$ cat config.mk
export PLATFORM = ihp-sg13g2
export DESIGN_NAME = rom_addr_sequencer
export DESIGN_NICKNAME = d
export VERILOG_FILES = /design/src/rtl/rom_addr_sequencer.sv
export SDC_FILE = /design/constraint.sdc
export NUM_CORES = 1
export LEC_CHECK = 0
export BUFFER_PORTS_ARGS = -buffer_cell sg13g2_buf_2
export CORE_AREA = 18 18 81 84
export CTS_CLUSTER_SIZE = 7
export DETAILED_ROUTE_END_ITERATION = 7
export DIE_AREA = 0 0 99 102
export HOLD_SLACK_MARGIN = 0.02
export PLACE_DENSITY = 0.78
export REMOVE_ABC_BUFFERS = 1
export SETUP_SLACK_MARGIN = 0.2
export SLEW_MARGIN = 25
export SYNTH_ARGS = -nofsm -noshare
export SYNTH_HDL_FRONTEND = slang
export SYNTH_SLANG_ARGS = --single-unit
$ cat constraint.sdc
create_clock -name clk -period 1.19 [get_ports clk]
set_clock_uncertainty 0.15 [all_clocks]
set_input_delay 0.119 -clock clk [delete_from_list [all_inputs] [get_ports clk]]
set_output_delay 0.119 -clock clk [all_outputs]
set_load 0.01 [all_outputs]
$ cat src/rtl/rom_addr_sequencer.sv
// Sweeps every ROM address up or down, holds each one for HOLD_CYCLES cycles, then captures the word.
// The optional running checksum of captured words is enabled by defining CHECKSUM_EN.
module rom_addr_sequencer #(
  parameter int ADDR_W      = 3,
  parameter int DATA_W      = 8,
  parameter int HOLD_CYCLES = 1
) (
  input  logic              clk,
  input  logic              rst,
  input  logic              start,
  input  logic              dir,
  input  logic              wrap_en,
  input  logic              stop,
  input  logic [DATA_W-1:0] rom_data,
  output logic [ADDR_W-1:0] address,
  output logic              sel,
  output logic [DATA_W-1:0] dout,
  output logic              dout_valid,
  output logic              busy,
  output logic              done,
  output logic [DATA_W-1:0] checksum
);

  localparam int CNT_W = (HOLD_CYCLES > 2) ? $clog2(HOLD_CYCLES) : 1;
  localparam logic [CNT_W-1:0]  HOLD_LAST = CNT_W'(HOLD_CYCLES - 1);
  localparam logic [ADDR_W-1:0] ADDR_MAX  = '1;

  typedef enum logic [1:0] {IDLE, DRIVE, CAPTURE, DONE} state_t;

  state_t            state_reg, state_next;
  logic [ADDR_W-1:0] addr_reg, addr_next;
  logic [CNT_W-1:0]  cnt_reg, cnt_next;
  logic              dir_reg, dir_next;
  logic              wrap_reg, wrap_next;
  logic [DATA_W-1:0] dout_reg, dout_next;
  logic              valid_reg, valid_next;
  logic              sel_reg, sel_next;
  logic              done_reg, done_next;
  logic [ADDR_W-1:0] first_addr, last_addr;

`ifdef CHECKSUM_EN
  logic [DATA_W-1:0] sum_reg, sum_next;
`endif

  // The start/end points of a sweep depend on the latched direction.
  assign first_addr = dir_reg ? ADDR_MAX : '0;
  assign last_addr  = dir_reg ? '0 : ADDR_MAX;

  always_comb begin
    state_next = state_reg;
    addr_next  = addr_reg;
    cnt_next   = cnt_reg;
    dir_next   = dir_reg;
    wrap_next  = wrap_reg;
    dout_next  = dout_reg;
    valid_next = 1'b0;
`ifdef CHECKSUM_EN
    sum_next   = sum_reg;
`endif
    case (state_reg)
      IDLE: begin
        if (start) begin
          dir_next   = dir;
          wrap_next  = wrap_en;
          addr_next  = dir ? ADDR_MAX : '0;
          cnt_next   = '0;
`ifdef CHECKSUM_EN
          sum_next   = '0;
`endif
          state_next = DRIVE;
        end
      end
      DRIVE: begin
        if (stop) begin
          state_next = IDLE;
        end else if (cnt_reg == HOLD_LAST) begin
          cnt_next   = '0;
          state_next = CAPTURE;
        end else begin
          cnt_next = cnt_reg + 1'b1;
        end
      end
      CAPTURE: begin
        // An abort wins over both the capture and the wrap-around.
        if (stop) begin
          state_next = IDLE;
        end else begin
          dout_next  = rom_data;
          valid_next = 1'b1;
`ifdef CHECKSUM_EN
          sum_next   = sum_reg + rom_data;
`endif
          if (addr_reg != last_addr) begin
            addr_next  = dir_reg ? addr_reg - 1'b1 : addr_reg + 1'b1;
            state_next = DRIVE;
          end else if (wrap_reg) begin
            addr_next  = first_addr;
            state_next = DRIVE;
          end else begin
            state_next = DONE;
          end
        end
      end
      DONE: state_next = IDLE;
      default: state_next = IDLE;
    endcase
    sel_next  = (state_next == DRIVE) || (state_next == CAPTURE);
    done_next = (state_next == DONE);
  end

  always_ff @(posedge clk or posedge rst) begin
    if (rst) begin
      state_reg <= IDLE;
      addr_reg  <= '0;
      cnt_reg   <= '0;
      dir_reg   <= 1'b0;
      wrap_reg  <= 1'b0;
      dout_reg  <= '0;
      valid_reg <= 1'b0;
      sel_reg   <= 1'b0;
      done_reg  <= 1'b0;
    end else begin
      state_reg <= state_next;
      addr_reg  <= addr_next;
      cnt_reg   <= cnt_next;
      dir_reg   <= dir_next;
      wrap_reg  <= wrap_next;
      dout_reg  <= dout_next;
      valid_reg <= valid_next;
      sel_reg   <= sel_next;
      done_reg  <= done_next;
    end
  end

`ifdef CHECKSUM_EN
  always_ff @(posedge clk or posedge rst) begin
    if (rst) sum_reg <= '0;
    else     sum_reg <= sum_next;
  end
  assign checksum = sum_reg;
`else
  assign checksum = '0;
`endif

  assign address    = addr_reg;
  assign sel        = sel_reg;
  assign busy       = sel_reg;
  assign done       = done_reg;
  assign dout       = dout_reg;
  assign dout_valid = valid_reg;

endmodule

== Yosys cells after proc, flatten, opt, wreduce, memory -nomap -nowiden ==
Index checks and enable logic that the tools add are counted.
Storage, ports and cells
  bits in registers: 19
  output and inout bits: 23
  input port bits: 14
  logic and storage cells: 54
Cells by class
  bitwise operators: 1
  reductions and logical operators: 8
  add/sub/neg operators: 3
  muxes and demuxes: 22
  equal/unequal tests: 11
Operator list (count)
  3-bit two-way mux: 8
  2-bit two-way mux: 6
  2-bit == test (second input constant): 4
  2-bit case mux with 4 select lines: 1
  2-bit inequality test (second input constant): 3
  3-bit case mux with 2 select lines: 1
  1-bit two-way mux: 5
  2-bit by 1-bit == test with 1-bit output (second input constant): 2
  2-bit AND reduction: 2
  4-bit AND reduction: 1
  2-bit nonzero test: 2
  3-bit by 1-bit adder with 3-bit output (second input constant): 1
  3-bit inequality test: 1
  3-bit inequality test (second input constant): 1
  3-bit AND reduction: 1
  3-bit by 1-bit subtractor with 3-bit output (second input constant): 1
  2-bit zero test: 1
  1-bit case mux with 2 select lines: 1
  1-bit adder (second input constant): 1
  1-bit logical OR: 1
  1-bit inverter: 1

== Depth between registers and ports, before layout ==
Gate-level depths: netlist of run 1.
  depth after elaboration: 7
  depth in mapped cells: 5
  depth with buffers taken out: 5

== Worst setup path after synthesis of run 1 ==
Ideal clock, no wire load.
  path kind: register to register
  start: reg addr_reg[0] (netlist: address[0])
  end: reg addr_reg[1] (netlist: address[1])
  data arrival time: 761 ps
  setup time: 124 ps
  setup slack: 154 ps
  clock period less this slack: 1036 ps
  cell stages (with the launch flop): 6
  required time: 916 ps
  cell sequence: dfrbpq_1 nor2b_2 a22oi_1 or2_1 a21oi_1 o21ai_1
On the way
  longest elaborated chain between the ends: 5
  elaborated cells between the ends (all ways): 9
Ends and longest elaborated chain
  start: declaration: line 31  | logic [ADDR_W-1:0] addr_reg, addr_next;
  start signal: assignment: line 124  | addr_reg <= addr_next;
  3-bit by 1-bit adder with 3-bit output or 3-bit by 1-bit subtractor with 3-bit output (tied branches): line 94  | addr_next = dir_reg ? addr_reg - 1'b1 : addr_reg + 1'b1;
  3-bit two-way mux: line 94
  3-bit two-way mux: line 93  | if (addr_reg != last_addr) begin
  3-bit two-way mux: line 85  | if (stop) begin
  3-bit case mux with 2 select lines: line 60  | case (state_reg)
Several ways; a longest one is shown, not always the timed one. The select of a mux whose other input is x is not followed.
A chain may end at the register's enable or synchronous reset.

== Final worst setup path of run 1 ==
  start: reg addr_reg[0] (netlist: address[0])
  end: reg addr_reg[0] (netlist: address[0])
The elaborated chain is that of the path after synthesis.

==> results of run 1 <==
stage by stage:
step	worst slack [ps]	hold slack, ps	area [um2]
2_1_floorplan	65.92	21.72	1544
3_3_place_gp	64.03	122.7	1836
3_5_place_dp	40.10	114.8	1836
4_1_cts	150.1	26.84	2186
5_1_grt	28.78	22.45	2293
6_report	86.93	32.57	2293
cells in the final DEF, fill, tap and decap left out, drive strengths merged:
cell type and count:
tielo 8, buf 53, mux2 10, o21ai 5, nor2 9, dfrbpq 18
nor3 1, a21oi 6, a21o 3, a22oi 2, nor2b 3, nand2b 2
nand2 2, inv 5, dlygate4sd3 11, a221oi 2, nor4 1, or2 1
and2 5
cell families (layout without fill, tap and decap cells):
group / count (synthesis) / in the layout / synth area share, %
AOI/OAI and AO/OA: 18 / 18 / 11.92
buffers and inverters: 13 / 69 / 6.652
DFF: 18 / 18 / 55.74
muxes: 10 / 10 / 11.58
other: 1 / 8 / 0.4587
and+or+nand+nor: 24 / 24 / 13.65
synth_stat cells:
master | number | area (um2)
nor2b_1 | 2 | 18.14
mux2_1 | 9 | 163.3
o21ai_1 | 5 | 45.36
inv_1 | 3 | 16.33
a22oi_1 | 2 | 21.70
buf_8 | 1 | 23.59
or2_1 | 1 | 9.072
and2_1 | 5 | 45.36
a21oi_1 | 6 | 54.43
nand2b_2 | 1 | 14.52
nor4_1 | 1 | 10.89
nor2_2 | 2 | 21.77
a221oi_1 | 2 | 29.03
nor2b_2 | 1 | 12.70
nor3_1 | 1 | 9.072
nand2_1 | 2 | 14.52
nor2_1 | 7 | 50.80
tielo | 1 | 7.258
mux2_2 | 1 | 19.96
nand2b_1 | 1 | 9.072
dfrbpq_1 | 18 | 881.8
buf_1 | 9 | 65.32
a21o_1 | 3 | 38.10
what timing repair did:
action / 4_1_cts / 5_1_grt
resized for setup: 12 / 7
hold endpoints to repair: 12 / 0
endpoints found under the setup margin: 15 / 15
setup buffers: 10 / 5
hold buffers: 11 / 0
pin swaps: 5 / 5
worst paths after layout:
check / slack, ps / endpoint / from / cells past startpoint
worst max-delay path: 90 / address[0] / address[0] / 6
worst min-delay path: 30 / busy / stop / 3
worst max register to register: 90 / address[0] / address[0] / 6
worst min register to register: 170 / dout[2] / dout[2] / 1
max in group asynchronous: 510 / dout[1] / rst / 3
min in group asynchronous: 130 / dir_reg / rst / 2
per-layer routing:
layer / share of wire [%] / vias to the layer above / routed length [um]
Metal1: - / 415 / -
Metal2: 52 / 378 / 1906
Metal3: 43 / 36 / 1581
Metal4: 5.5 / 0 / 204
Metal5: 0 / - / 0
layout make-up:
| class | instances | area (um2) | share of cell area [%] |
|---|---|---|---|
| sequential | 18 | 892.7 | 38.92 |
| timing repair buffer | 59 | 653.2 | 28.48 |
| multi-input combinational | 52 | 616.9 | 26.90 |
| tie | 8 | 58.06 | 2.532 |
| clock buffer | 5 | 45.36 | 1.978 |
| inverter | 3 | 16.33 | 0.7120 |
| clock inverter | 2 | 10.89 | 0.4747 |
where the power goes:
part | internal (mW) | switching (mW)
combinational | 0.372 | 0.316
sequential | 1.13 | 0.105
clock | 0.0888 | 0.143
total | 1.59 | 0.564
tightest hold or removal path, cell delays in order:
cell and delay, ps:
buf_2 70, o21ai_1 70, a21o_1 80
==> impl_metrics.ini, run 1 <==
[status]
status = complete, no violations

[timing]
fin_crit_sh_pct = 92.69
timing.setup.tns_ps = 0
fmax_mhz = 906.6
tightest_slew_ps = 205.6
slew_headroom_pct = 91.80
fanout_violations = 0
fin_crit_ps = 1103
maxSlewViolCount = 0
rsz0062_at_grt = yes
hold_viol_final = 0
setup_viol_count_final = 0

[global_route]
grtUsageTotal_pct = 5.079
grt_pass1_wl_um = 5428
grt_max_degree = 9
grt_util_metal2_pct = 13.31
grt_overflow_total = 0
busiest_layer = Metal2
grt_util_metal4_pct = 0
antenna_found_initial = 0
grt_pass1_vias = 796
use_metal3_pct = 7.581

[cts]
cts_tree = done
cts.sinks = 18
clkLatencyLatePin_ps = 200
cts-buffers-inserted = 5
cts_root_buffer = buf_2
cts.clk_slew.worst_paths_ps = 70
htree_levels = 2
cts_buffer_depth = 2

[placed_design]
io_buffers = 28
dp_hpwl_um = 2456
finalWeightedCongestion = 0.4890
dpl.cell_count = 114

[finish]
finalNetCount = 161
final_util_pct = 57.19
syn2layout_area_growth_pct = 44.95
largest_reg_flops = 8
fillers = 204
stdcell_count = 147
drive_above_1_share_pct = 37.41
antenna_cells = 0

[hold_path]
min_path_type = input pin to flip-flop

[worst_setup_path]
path_buf_inv = 1
cp.required_ps = 1130
critPathTopFamily = compound AO/OA/AOI/OAI gates
cp_max_fo = 3
crit_path_end_kind = flip-flop
worstPathArrival_ps = 1040
max_stage_delay_ps = 220
cp_cell_sequence = nor2b_2 -> a22oi_1 -> buf_1 -> nor2_2 -> o21ai_1 -> a21o_1
path_class = flip-flop to flip-flop
cpMaxStageDelayCell = dfrbpq_2
worstSetupStartpointType = flip-flop

[floorplanning]
die_h_um = 102
fp.dieArea_um2 = 10100
initial_core_util_pct = 39.46
taps = 0
row_count = 17
io_pins = 37
core_um2 = 4010
fp.dieW_um = 99

[pwr]
power_mw = 2.153
peakVddDrop_mv = 4.284
leakage_nw = 127.2
power_per_cell_area_nw_per_um2 = 939.0

[drt]
firstDrtPassIters = 4
drtIter0Drc = 83
avgRoutedWirePerCell_um = 25.12
route.detailed.drc = 0
vias = 829
routed_wirelength_um = 3692
vias_per_cell = 5.639
ant_nets = 0

[synth]
postSynthAreaPerCell_um2 = 18.84
synth_seq_cells = 18
ys_warn_count = 1
synth-seq-area-share_pct = 55.74
post_synth_inst_count = 84
ys_types = 23
synth_area_um2 = 1582

[run]
max_cap_viol_count = 0
Note: power is estimated with default switching activity, not from simulation.
==> run 2: changes to the inputs <==
- PLACE_DENSITY: 0.78 -> 0.72
==> run 2 against run 1 <==
  * Count of clock-buffer cells in the layout did not move
  * Global-route usage decreased by 0.54 points
  * Wire length down 9.4%
  * Worst hold slack gained 1.8 ps
  * Combinational power is 3.0% lower
  * Final area fell by 3.0%
  * Sequential power is essentially flat
  * Via count decreased by 7.6%
  * Sequential cell count unchanged
  * Core utilization shrank 1.7 points
  * Non-clock buffer count down 5
  * Critical path type unchanged
  * Highest routed layer unchanged
==> impl_metrics.ini, run 2 (synthesis results as in run 1) <==
[pwr]
peakVddDrop_mv = 4.963
power_mw = 2.104
power_per_cell_area_nw_per_um2 = 946.0
leakage_nw = 127.5

[timing]
setup_viol_count_final = 0
hold_viol_final = 0
fanout_violations = 0
fin_crit_ps = 1109
fmax_mhz = 901.9
rsz0062_at_grt = yes
slew_headroom_pct = 91.43
maxSlewViolCount = 0
tightest_slew_ps = 214.9
timing.setup.tns_ps = 0
fin_crit_sh_pct = 93.17

[drt]
routed_wirelength_um = 3345
vias_per_cell = 5.394
firstDrtPassIters = 4
ant_nets = 0
vias = 766
route.detailed.drc = 0
avgRoutedWirePerCell_um = 23.56
drtIter0Drc = 60

[floorplanning]
fp.dieArea_um2 = 10100
core_um2 = 4010
die_h_um = 102
io_pins = 37
initial_core_util_pct = 39.46
row_count = 17
fp.dieW_um = 99
taps = 0

[global_route]
grt_max_degree = 9
grtUsageTotal_pct = 4.537
grt_pass1_vias = 791
grt_overflow_total = 0
grt_pass1_wl_um = 4896
antenna_found_initial = 0

[run]
max_cap_viol_count = 0

[placed_design]
finalWeightedCongestion = 0.4914
dp_hpwl_um = 2457
io_buffers = 28
place_area_um2 = 1842
dpl.cell_count = 115

[finish]
largest_reg_flops = 8
antenna_cells = 0
stdcell_count = 142
design_area_um2 = 2224
finalNetCount = 156
syn2layout_area_growth_pct = 40.60
layout_commonest_cell = buf_2
final_cell_mix = 34 x buf_2, 13 x dfrbpq_1, 12 x buf_1
drive_above_1_share_pct = 37.32

[cts]
cts_tree = done
htree_levels = 2
clkLatencyLatePin_ps = 180
cts.sinks = 18
cts-buffers-inserted = 5
cts_root_buffer = buf_2
cts.clk_slew.worst_paths_ps = 60
cts_buffer_depth = 2

[hold_path]
whs_endpoint = busy
min_from = stop
hold_depth = 3
min_path_type = input pin to flip-flop

[worst_setup_path]
path_class = flip-flop to flip-flop
r2r-start = address[0]
worstPathArrival_ps = 1010
crit_path_end_kind = flip-flop
reg2reg_depth = 5
cp.required_ps = 1090
cp_max_fo = 3
worstSetupStartpointType = flip-flop
r2r_end = address[1]
r2r_setup_slack_ps = 80

[status]
status = complete, no violations
## run 2: worst max path at each step
stage                       startpoint         end  slack (ps)  cells after the start
after global placement    state_reg[0]     dout[4]         100                      4
after CTS                   address[0]  address[0]         140                      5
after global routing      state_reg[0]  address[1]          50                      5
after detailed placement       dir_reg  address[2]          60                      5
after floorplan           state_reg[0]  address[1]          70                      5
final                       address[0]  address[1]          80                      5
## run 2: power by group
part / switching [mW] / total (mW) / internal [mW]
Combinational: 0.311 / 0.668 / 0.357
Clock: 0.130 / 0.219 / 0.0885
Sequential: 0.0902 / 1.22 / 1.13
## run 2: metrics by stage
step / setup WS [ps] / utilization (%) / hold slack, ps
after floorplan: 65.92 / - / 21.72
after global placement: 102.8 / 45.93 / 121.2
after detailed placement: 56.96 / 45.93 / 127.0
after CTS: 144.0 / 54.80 / 26.92
after global routing: 48.74 / 55.48 / 25.88
final: 81.25 / 55.48 / 34.36
## run 2: layout make-up
type	count	area, um2
Multi-Input combinational cell	52	626.0
Inverter	3	16.33
Clock buffer	5	45.36
Clock inverter	2	10.89
Fill cell	221	1785
Tie cell	8	58.06
Sequential cell	18	890.9
Timing Repair Buffer	54	577.0
## run 2: what timing repair did
action	in CTS	in global routing
pin swaps	8	5
hold endpoints to repair	11	0
setup buffers	8	1
setup endpoints to repair	14	13
hold buffers	11	0
gates resized for setup	14	3
## run 2: worst max-delay path: stages, from the launching register on
cell and delay, ps:
dfrbpq_2 200, nor2b_2 90, a22oi_1 170, or2_1 170
a21oi_2 90, o21ai_1 110
## run 2: per-layer routing
metal / part of all wire [%] / wire length, um / track usage, % / up-vias
Metal3: 42 / 1394 / 6.800 / 32
Metal4: 5.0 / 166 / 0.1881 / 0
Metal5: 0 / 0 / 0 / -
Metal1: - / - / - / 402
Metal2: 53 / 1784 / 11.66 / 332
==> run 3: changes to the inputs <==
==> constraint.sdc (replaced) <==
create_clock -name clk -period 1.19 [get_ports clk]
set_clock_uncertainty 0.15 [all_clocks]
set_input_delay 0.0595 -clock clk [delete_from_list [all_inputs] [get_ports clk]]
set_output_delay 0.0595 -clock clk [all_outputs]
set_load 0.01 [all_outputs]
==> run 3 against run 2 <==
  * The flow now finishes with violations (hold timing)
  * Worst hold slack got worse by 180 ps
  * Final area rose by 2.6%
  * Setup slack improved by 25 ps
  * Power rose by 1.4%
  * Register-to-register slack improved by 30 ps
  * Fmax rose by 2.3%
  * Core utilization rose by 1.4 points
==> impl_metrics.ini, run 3 (synthesis results as in run 1) <==
[status]
status = finished, violations left
violations = hold timing

[cts]
cts_tree = done
cts-buffers-inserted = 5
cts.sinks = 18
cts_buffer_depth = 2
clkLatencyLatePin_ps = 200
ctsHoldBuffers = 12
htree_levels = 2
cts_root_buffer = buf_2
cts.clk_slew.worst_paths_ps = 60

[timing]
timing.setup.tns_ps = 0
rsz0062_at_grt = yes
maxSlewViolCount = 0
fin_crit_sh_pct = 91.03
hold_slack_ps = -146.4
tightest_slew_ps = 211.3
fanout_violations = 0
fmax_mhz = 923.1
hold_viol_final = 3
setup_viol_count_final = 0
fin_crit_ps = 1083
slew_headroom_pct = 91.57

[finish]
final_cell_mix = 35 x buf_2, 17 x buf_1, 13 x dfrbpq_1
regArea_um2 = 890.9
syn2layout_area_growth_pct = 44.27
multi_input_area_um2 = 622.3
finalNetCount = 163
antenna_cells = 0
largest_reg_flops = 8
drive_above_1_share_pct = 36.24
design_area_um2 = 2283
fillers = 214
layout_commonest_cell = buf_2

[drt]
route.detailed.drc = 0
firstDrtPassIters = 4
vias = 799
drtIter0Drc = 78
avgRoutedWirePerCell_um = 23.71
route.metal3.wl_um = 1423
vias_per_cell = 5.362
wl_metal4_um = 129
routed_wirelength_um = 3533
ant_nets = 0
wl_metal2_um = 1980

[global_route]
grt_pass1_wl_um = 5284
grt_max_degree = 8
grtUsageTotal_pct = 5.069
antenna_found_initial = 0
grt_overflow_total = 0
grt_pass1_vias = 800

[floorplanning]
io_pins = 37
row_count = 17
fp.dieW_um = 99
core_um2 = 4010
die_h_um = 102
taps = 0
fp.dieArea_um2 = 10100
initial_core_util_pct = 39.46

[pwr]
peakVddDrop_mv = 3.977
power_per_cell_area_nw_per_um2 = 934.4
leakage_nw = 124.7

[worst_setup_path]
r2r_setup_slack_ps = 110
worstPathArrival_ps = 1030
worstSetupEndpoint = address[0]
worstSetupStartpointType = flip-flop
cp-startpoint = address[0]
r2r-start = address[0]
cp_max_fo = 3
path_class = flip-flop to flip-flop
r2r_end = address[0]
reg2reg_depth = 6
cp.required_ps = 1130
crit_path_end_kind = flip-flop

[hold_path]
min_path_type = input pin to flip-flop
hold_depth = 2

[placed_design]
finalWeightedCongestion = 0.4911
place_area_um2 = 1842
dp_hpwl_um = 2356
io_buffers = 28

[run]
max_cap_viol_count = 0
run 3: changes by cell type in the layout (fill, tap and decap cells not counted):
| cell | delta |
|---|---|
| buf_1 | +5 |
| buf_2 | +1 |
| nor2_1 | -1 |
| nor3_2 | -1 |
| nor2_2 | +1 |
| dlygate4sd3_1 | +1 |
| nor3_1 | +1 |
run 3: power by group:
part / total, mW / switching [mW] / internal [mW]
Sequential: 1.21 / 0.0866 / 1.13
Combinational: 0.692 / 0.319 / 0.373
Clock: 0.227 / 0.138 / 0.0885
Total: 2.13 / 0.544 / 1.59
run 3: timing repair:
action	4_1_cts	5_1_grt
setup buffers	11	4
pin swaps	10	5
endpoints found under the hold margin	20	4
endpoints found under the setup margin	14	15
resized for setup	15	3
run 3: per-layer routing:
metal   vias up  share of wire (%)  GRT usage (%)
Metal5        -                  0              0
Metal2      351                 56          14.06
Metal1      418                  -              -
Metal3       30                 40          6.949
Metal4        0                3.7              0
run 3: final cells by class:
type / count / share of cell area [%]
flip-flops and latches: 18 / 39.03
tie cells: 8 / 2.544
clock inverters: 2 / 0.4769
repair buffers: 61 / 27.98
clock buffers: 5 / 1.987
multi-input cells: 52 / 27.27
inverters: 3 / 0.7154
run 3: worst min path at each step:
stage,startpoint,endpoint,slack [ps]
2_1_floorplan,stop,state_reg[1],-40
3_3_place_gp,stop,state_reg[1],60
3_5_place_dp,stop,state_reg[1],60
4_1_cts,stop,state_reg[1],-150
5_1_grt,stop,state_reg[1],-170
6_report,stop,state_reg[1],-150
run 3: worst max-delay path, stage by stage, from the launching register on:
cell      delay, ps
dfrbpq_2        210
nor2b_2         120
a22oi_1         110
buf_1           100
nor2_2           90
o21ai_1          80
a21o_1          110
run 3: metrics by stage:
step / hold slack, ps / worst slack [ps] / instances / power (mW) / util [%]
after global routing: -166.2 / 68.49 / 149 / 2.248 / 56.92
after floorplan: -37.78 / 65.92 / 81 / 1.524 / -
after global placement: 60.86 / 104.2 / 115 / 1.765 / 45.93
after CTS: -152.0 / 139.4 / 145 / 2.105 / 55.75
after detailed placement: 62.19 / 52.77 / 115 / 1.774 / 45.93
final: -146.4 / 106.7 / 149 / 2.133 / 56.92
